===== config.mk =====
export PLATFORM = asap7
export DESIGN_NAME = branch_predictor
export DESIGN_NICKNAME = d
export VERILOG_FILES = /design/src/rtl/bp_pkg.sv /design/src/rtl/sat_counter.sv /design/src/rtl/branch_predictor.sv
export SDC_FILE = /design/constraint.sdc
export NUM_CORES = 2
export LEC_CHECK = 0
export CAP_MARGIN = 5
export CORE_ASPECT_RATIO = 0.6
export CORE_MARGIN = 1
export CORE_UTILIZATION = 40
export CORNER = TC
export CTS_BUF_LIST = BUFx8_ASAP7_75t_R
export DETAILED_ROUTE_END_ITERATION = 8
export DONT_BUFFER_PORTS = 1
export PLACE_DENSITY = 0.64
export SYNTH_ARGS = -nofsm -noshare
export SYNTH_HDL_FRONTEND = slang
export SYNTH_SLANG_ARGS = --single-unit

===== constraint.sdc =====
# times in ps, capacitances in fF
create_clock -name clk -period 762 [get_ports clk]
set_clock_uncertainty 15 [all_clocks]
set_input_delay 152.4 -clock clk [delete_from_list [all_inputs] [get_ports clk]]
set_output_delay 152.4 -clock clk [all_outputs]
set_load 2 [all_outputs]

===== src/rtl/bp_pkg.sv =====
// Shared constants and helpers for the branch predictor.
//   - Default parameter values (XLEN, ENTRIES, CNT_W).
//   - Index/tag width functions derived from the PC width and table size.
//   - Saturating-counter encodings (weakly taken / weakly not taken).
package bp_pkg;

  localparam int XLEN_DEF    = 32;
  localparam int ENTRIES_DEF = 16;
  localparam int CNT_W_DEF   = 2;
  localparam int CNT_W_MAX   = 4;

  // PC bits [1:0] are always dropped, so the index sits at [IW+1:2].
  function automatic int idx_w(input int entries);
    return $clog2(entries);
  endfunction

  function automatic int tag_w(input int xlen, input int entries);
    return xlen - $clog2(entries) - 2;
  endfunction

  // Weakly taken: MSB set, remaining bits clear.
  function automatic logic [CNT_W_MAX-1:0] cnt_weak_taken(input int w);
    return CNT_W_MAX'(1) << (w - 1);
  endfunction

  // Weakly not taken: MSB clear, remaining bits set (one below weakly taken).
  function automatic logic [CNT_W_MAX-1:0] cnt_weak_not_taken(input int w);
    return cnt_weak_taken(w) - CNT_W_MAX'(1);
  endfunction

endpackage


===== src/rtl/sat_counter.sv =====
// Saturating up/down counter next-state logic (purely combinational).
// Ports:
//   cnt       - current counter value
//   inc       - 1: count up (taken), 0: count down (not taken)
//   force_max - jump to all-ones regardless of inc (unconditional jumps)
//   nxt       - next counter value, saturating at all-ones and zero
module sat_counter #(
  parameter int CNT_W = bp_pkg::CNT_W_DEF
) (
  input  logic [CNT_W-1:0] cnt,
  input  logic             inc,
  input  logic             force_max,
  output logic [CNT_W-1:0] nxt
);

  localparam logic [CNT_W-1:0] MAX = '1;

  always_comb begin
    nxt = cnt;
    if (force_max)       nxt = MAX;
    else if (inc) begin
      if (cnt != MAX)    nxt = cnt + CNT_W'(1);
    end else if (cnt != '0) nxt = cnt - CNT_W'(1);
  end

endmodule


===== src/rtl/branch_predictor.sv =====
// Direct-mapped BTB + bimodal BHT branch predictor.
// Lookup is combinational on pc_f against current table state (no bypass of
// a same-cycle update). Updates are written on the rising clock edge.
// Ports:
//   clk, rstn                 - clock, async active-low reset
//   pc_f                      - fetch PC to predict
//   pred_hit/taken/target     - lookup result (target = pc_f+4 unless taken)
//   upd_*                     - resolved control-flow instruction
//   stat_upd, stat_miss       - update / mispredict counters
// Optional feature: define BP_STATS_EN to build the saturating statistic
// counters; otherwise both stat outputs are tied to zero.
module branch_predictor
  import bp_pkg::*;
#(
  parameter int XLEN    = XLEN_DEF,
  parameter int ENTRIES = ENTRIES_DEF,
  parameter int CNT_W   = CNT_W_DEF
) (
  input  logic            clk,
  input  logic            rstn,
  input  logic [XLEN-1:0] pc_f,
  output logic            pred_hit,
  output logic            pred_taken,
  output logic [XLEN-1:0] pred_target,
  input  logic            upd_valid,
  input  logic [XLEN-1:0] upd_pc,
  input  logic            upd_taken,
  input  logic [XLEN-1:0] upd_target,
  input  logic            upd_is_jmp,
  input  logic            upd_mispred,
  output logic [31:0]     stat_upd,
  output logic [31:0]     stat_miss
);

  localparam int IW = idx_w(ENTRIES);
  localparam int TW = tag_w(XLEN, ENTRIES);
  localparam logic [CNT_W-1:0] CNT_WT  = CNT_W'(cnt_weak_taken(CNT_W));
  localparam logic [CNT_W-1:0] CNT_WNT = CNT_W'(cnt_weak_not_taken(CNT_W));

  logic [ENTRIES-1:0]                 valid;
  logic [ENTRIES-1:0][TW-1:0]         tag;
  logic [ENTRIES-1:0][XLEN-1:0]       tgt;
  logic [ENTRIES-1:0][CNT_W-1:0]      cnt;

  // ---------------- lookup ----------------
  logic [IW-1:0] f_idx;
  logic [TW-1:0] f_tag;

  assign f_idx       = pc_f[IW+1:2];
  assign f_tag       = pc_f[XLEN-1:IW+2];
  assign pred_hit    = valid[f_idx] && (tag[f_idx] == f_tag);
  assign pred_taken  = pred_hit && cnt[f_idx][CNT_W-1];
  assign pred_target = pred_taken ? tgt[f_idx] : pc_f + XLEN'(4);

  // ---------------- update ----------------
  logic [IW-1:0]    u_idx;
  logic [TW-1:0]    u_tag;
  logic             u_hit;
  logic             u_force;
  logic [CNT_W-1:0] cnt_nxt;

  assign u_idx   = upd_pc[IW+1:2];
  assign u_tag   = upd_pc[XLEN-1:IW+2];
  assign u_hit   = valid[u_idx] && (tag[u_idx] == u_tag);
  assign u_force = upd_is_jmp && upd_taken;

  sat_counter #(.CNT_W(CNT_W)) u_sat (
    .cnt       (cnt[u_idx]),
    .inc       (upd_taken),
    .force_max (u_force),
    .nxt       (cnt_nxt)
  );

  always_ff @(posedge clk or negedge rstn) begin
    if (!rstn) begin
      valid <= '0;
      tag   <= '0;
      tgt   <= '0;
      cnt   <= {ENTRIES{CNT_WNT}};
    end else if (upd_valid) begin
      if (u_hit) begin
        cnt[u_idx] <= cnt_nxt;
        if (upd_taken) tgt[u_idx] <= upd_target;
      end else if (upd_taken) begin
        // Allocate, overwriting whatever aliased entry lived at this index.
        valid[u_idx] <= 1'b1;
        tag[u_idx]   <= u_tag;
        tgt[u_idx]   <= upd_target;
        cnt[u_idx]   <= u_force ? '1 : CNT_WT;
      end
    end
  end

  // Low PC bits never participate in indexing.
  logic pc_lsb_unused;
  assign pc_lsb_unused = ^{pc_f[1:0], upd_pc[1:0]};

  // ---------------- statistics ----------------
`ifdef BP_STATS_EN
  logic [31:0] upd_cnt, miss_cnt;

  always_ff @(posedge clk or negedge rstn) begin
    if (!rstn) begin
      upd_cnt  <= '0;
      miss_cnt <= '0;
    end else begin
      if (upd_valid && upd_cnt != '1)                  upd_cnt  <= upd_cnt + 32'd1;
      if (upd_valid && upd_mispred && miss_cnt != '1)  miss_cnt <= miss_cnt + 32'd1;
    end
  end

  assign stat_upd  = upd_cnt;
  assign stat_miss = miss_cnt;
`else
  logic stats_unused;
  assign stats_unused = upd_mispred;
  assign stat_upd     = '0;
  assign stat_miss    = '0;
`endif

endmodule


After elaboration in Yosys (flattened, before gate mapping) --
Cells that the tools add are included.
Word-level totals: output and inout bits 98, register bits 976, input bits 102, logic and storage cells 104
Operators by class: reduce and logical (&&, ||, !) cells 10, mux-type cells 34, bitwise operators 2, order comparisons 3, eq/ne operators 3, $add $sub $neg 3
Operators with widths (count):
- $bwmux 512 | 1
- $bwmux 416 | 1
- $bmux 26 s4 | 2
- $mux 32 | 5
- $bmux 32 s4 | 1
- $demux 32 s4 | 1
- $demux 26 s4 | 1
- $mux 26 | 3
- $bwmux 32 | 2
- $eq 26x26->1 | 2
- $add 32x3->32 const B | 1
- $bmux 2 s4 | 2
- $or 16x16->16 | 1
- $mux 2 | 7
- $lt 4x5->1 const B | 2
- $bmux 1 s4 | 2
- $demux 2 s4 | 1
- $logic_and 1x1->1 | 5
- $demux 1 s4 | 1
- $ge 4x1->1 const B | 1
- $mux 1 | 4
- $reduce_and 2->1 | 2
- $reduce_bool 2->1 | 2
- $reduce_and 3->1 | 1
- 4 further kinds | 4

Logic depth before layout (Yosys ltp) --
depth after elaboration 8, mapped depth 17, gate-level depth less buffers 10

By module --
From an unflattened synthesis, not the netlist that was laid out.
Second synthesis, totals: cell total of the unflattened synthesis 6645, area, all modules 868.647 um2
Modules (own cells, without submodules):
- branch_predictor | times used 1, area an instance 868.020 um2, cells each 6639, sequential area each 369.982 um2
- sat_counter | times used 1, area an instance 0.627 um2, cells each 6, sequential area each 0.000 um2

Least setup slack after synthesis --
Ideal clock, no wire load.
kind in2out, from in pc_f[4], to out pred_target[31], required time 594.6 ps, arrival time 577.9 ps, setup slack 16.7 ps, stages 11, buffers on the path 1, cell sequence BUFx3 > AND5x1 > AND5x1 > AND5x1 > AND5x1 > AND4x1 > AND5x1 > AND3x1 > XNOR2x2 > NAND2x1 > OA21x2
On the way: longest elaborated chain between the ends 6, elaborated cells between the ends (all ways) 13, classes of those cells add/sub: 1; eq/ne: 1; mux: 9; reduce/logical: 2
RTL lines:
- start, declared | line branch_predictor.sv:21 | input logic [XLEN-1:0] pc_f,
- $bmux 26 s4 | line branch_predictor.sv:51 | assign pred_hit = valid[f_idx] && (tag[f_idx] == f_tag);
- $mux 26 (implied by the code) | line branch_predictor.sv:51
- $eq 26x26->1 | line branch_predictor.sv:51
- $logic_and 1x1->1 | line branch_predictor.sv:51
- $logic_and 1x1->1 | line branch_predictor.sv:52 | assign pred_taken = pred_hit && cnt[f_idx][CNT_W-1];
- $mux 32 (*) | line branch_predictor.sv:53 | assign pred_target = pred_taken ? tgt[f_idx] : pc_f + XLEN'(4);
- end, declared | line branch_predictor.sv:24 | output logic [XLEN-1:0] pred_target,
Every way passes the cells marked *; elsewhere a longest branch is shown, timed or not. The select of a mux whose other input is x is not followed.

Worst setup path in the final report --
from in pc_f[2], to out pred_target[31]
The elaborated chain is that of the path after synthesis.

==> results.sh <==
export IMPL_hold_buffers=0
export IMPL_rsz0062_at_grt="yes"
export IMPL_p_leak_nw=683
export IMPL_synth_cells=6644
export IMPL_via_per_inst=8.90
export IMPL_fp_dieW_um=62.2
export IMPL_cts_tree="done"
export IMPL_coreArea_um2=2160
export IMPL_synth_seq_cells=976
export IMPL_cts_root_buf="BUFx8"
export IMPL_dp_slack_ps=-106
export IMPL_grt_ovfl_total=0
export IMPL_fin_crit_ps=908
export IMPL_htreeDepth=3
export IMPL_worst_setup_path_start_kind="primary input"
export IMPL_dpl_hpwl_um=17400
export IMPL_final_setup_tns_ps=-4637
export IMPL_fmax_ghz=1.10
export IMPL_ys_warn_count=1
export IMPL_wl_um=28300
export IMPL_hold_violations=0
export IMPL_grt_pass1_vias=56800
export IMPL_slew_headroom=-0.351
export IMPL_seq_area_frac_synth=0.425
export IMPL_synth_most_common_cell="AO21x1"
export IMPL_synth_avg_cell_area_um2=0.131
export IMPL_synthTopCellsByCount="AO21x1 (1065), DFFASRHQNx1 (976), NAND2x1 (630), BUFx2 (599), INVx1 (593)"
export IMPL_violations="max-slew violations, negative setup slack"
export IMPL_worst_pin_slew_ps=432
export IMPL_arrival_ps=740
export IMPL_clk_pin_slew_ps=17
export IMPL_ys_top_cells_by_area="DFFASRHQNx1 (43%), AO21x1 (11%), OA211x2 (7.6%), NAND2x1 (6.3%), BUFx2 (5.0%)"
export IMPL_async_flop_share=1.00
export IMPL_synth_area_um2=870
export IMPL_clk_latency_ps=111
export IMPL_whs_ps=29.3
export IMPL_port_buffers=0
export IMPL_dr_pass1_iters=5
export IMPL_yosysTopAreaCellShare=0.425
export IMPL_track_usage=0.137
export IMPL_grt_pass1_wl_um=39000
export IMPL_die_area_um2=2370
export IMPL_status="complete, but fails checks"
export IMPL_timing_final_ws_setup_ps=-146
export IMPL_start_util=0.403
export IMPL_wl_per_cell_um=3.57
export IMPL_syn_to_final_growth_pct=8.87
export IMPL_drc_errors=0
export IMPL_powerDensity_nw_per_um2=4520
export IMPL_setup_viol=34
export IMPL_ir_drop_mv=2.01
export IMPL_power_mw=4.28
export IMPL_maxCapViolations=0
export IMPL_clock_sinks=976
export IMPL_rows=133
export IMPL_gp_congestion=0.614
export IMPL_path_max_fanout=111
export IMPL_yosys_area_top_type="DFFASRHQNx1"
export IMPL_die_height_um=38.1
export IMPL_postRouteAntennaNets=0
export IMPL_cts_max_path_buffers=3
export IMPL_fin_crit_sh=1.19
export IMPL_min_path_type="in -> reg"
export IMPL_layout_drive_gt1_share=0.223
export IMPL_cts_made_buffers=109
export IMPL_grt_max_degree=130
export IMPL_drt_iter0_markers=2485
export IMPL_slew_viol_final=111
export IMPL_ys_flop_type="DFFASRHQNx1"
export IMPL_ios=200
export IMPL_ys_types=43
export IMPL_crit_path_end_kind="primary output"
export IMPL_via_count=70400
export IMPL_required_ps=595
export IMPL_nets=7531
export IMPL_antenna_cells=0
export IMPL_critical_path_class="in -> out"
worst max-delay path, cell delays in order:
cell and delay (ps):
BUFx24 80, AND5x1 42, AND5x1 46, AND5x1 47
AND5x1 46, AND4x1 39, AND5x1 48, AND3x1 30
XNOR2x2 41, NAND2x1 13, OA21x2 26
registers in the layout, summed over array words and instances, names as in the netlist:
register,count
tgt,512
tag,416
cnt,32
valid,16
worst paths after layout:
path | from | endpoint | slack (ps) | cells past startpoint
max | pc_f[2] | pred_target[31] | -146 | 11
max in group asynchronous | rstn | tgt[244] | 422 | 2
max reg2reg | tag[164] | cnt[31] | 148 | 12
min in group asynchronous | rstn | tag[265] | 35 | 1
min | upd_target[6] | tgt[422] | 29 | 1
min reg2reg | tag[85] | tag[85] | 48 | 1
repair_timing:
item,in CTS,in global routing
setup buffers,3,4
pin swaps,3,5
gates resized for setup,8,19
endpoints found under the hold margin,0,0
setup endpoints to repair,34,34
cloned,6,11
cell families after synthesis:
| group | count (synthesis) | share of synthesized area |
|---|---|---|
| AO/OA/AOI/OAI | 2097 | 0.245 |
| XOR/XNOR | 40 | 0.00737 |
| flip-flops | 976 | 0.425 |
| AND/OR/NAND/NOR | 2249 | 0.232 |
| other | 2 | 0.000101 |
| adder cells (fa/ha/maj) | 1 | 0.000151 |
| buffers and inverters | 1279 | 0.0897 |
layout make-up:
cell class              instances  area [µm²]
well taps                     401        11.7
clock buffers                 143        25.0
multi-input cells            4388         422
repair buffers                318        42.4
clock inverters                51        4.05
tie cells                    1040        45.5
flip-flops and latches        976         370
fillers                     10700        1210
inverters                     596        26.2
per-layer routing:
layer	vias to the layer above	wire, µm	track usage
M4	662	5690	0.0676
M1	23000	-	-
M6	2	26	0
M2	39100	9660	0.343
M5	37	916	0.0275
M7	-	1	0
M3	7576	12000	0.242
power by group:
part           switching [mW]  internal, mW
logic                   0.555         0.588
clock network           0.583         0.650
registers               0.221          1.68
stage by stage:
| stage | util | std cells | cell area, µm² |
|---|---|---|---|
| 6_report | 0.439 | 7913 | 947 |
| 4_1_cts | 0.436 | 7895 | 942 |
| 3_3_place_gp | 0.421 | 7692 | 911 |
| 5_1_grt | 0.439 | 7913 | 947 |
| 3_5_place_dp | 0.421 | 7692 | 911 |
| 2_1_floorplan | - | 7682 | 916 |
cells in the final DEF, fill, tap and decap left out, drive strengths merged, types with 25 or more instances in the layout:
cell type,synthesis,routed
AOI21,149,149
AND2,358,359
AO21,1065,1065
OA211,566,566
OA21,169,169
NAND2,639,639
OAI21,66,66
XNOR2,34,34
NOR2,388,388
OR2,28,28
OR3,215,215
DFFASRHQN,976,976
NOR3,25,25
INV,596,642
AND3,469,469
TIEHI,1,976
TIELO,1,64
OR4,70,70
BUF,683,461
No activity file was read; power rests on OpenSTA's default activity.
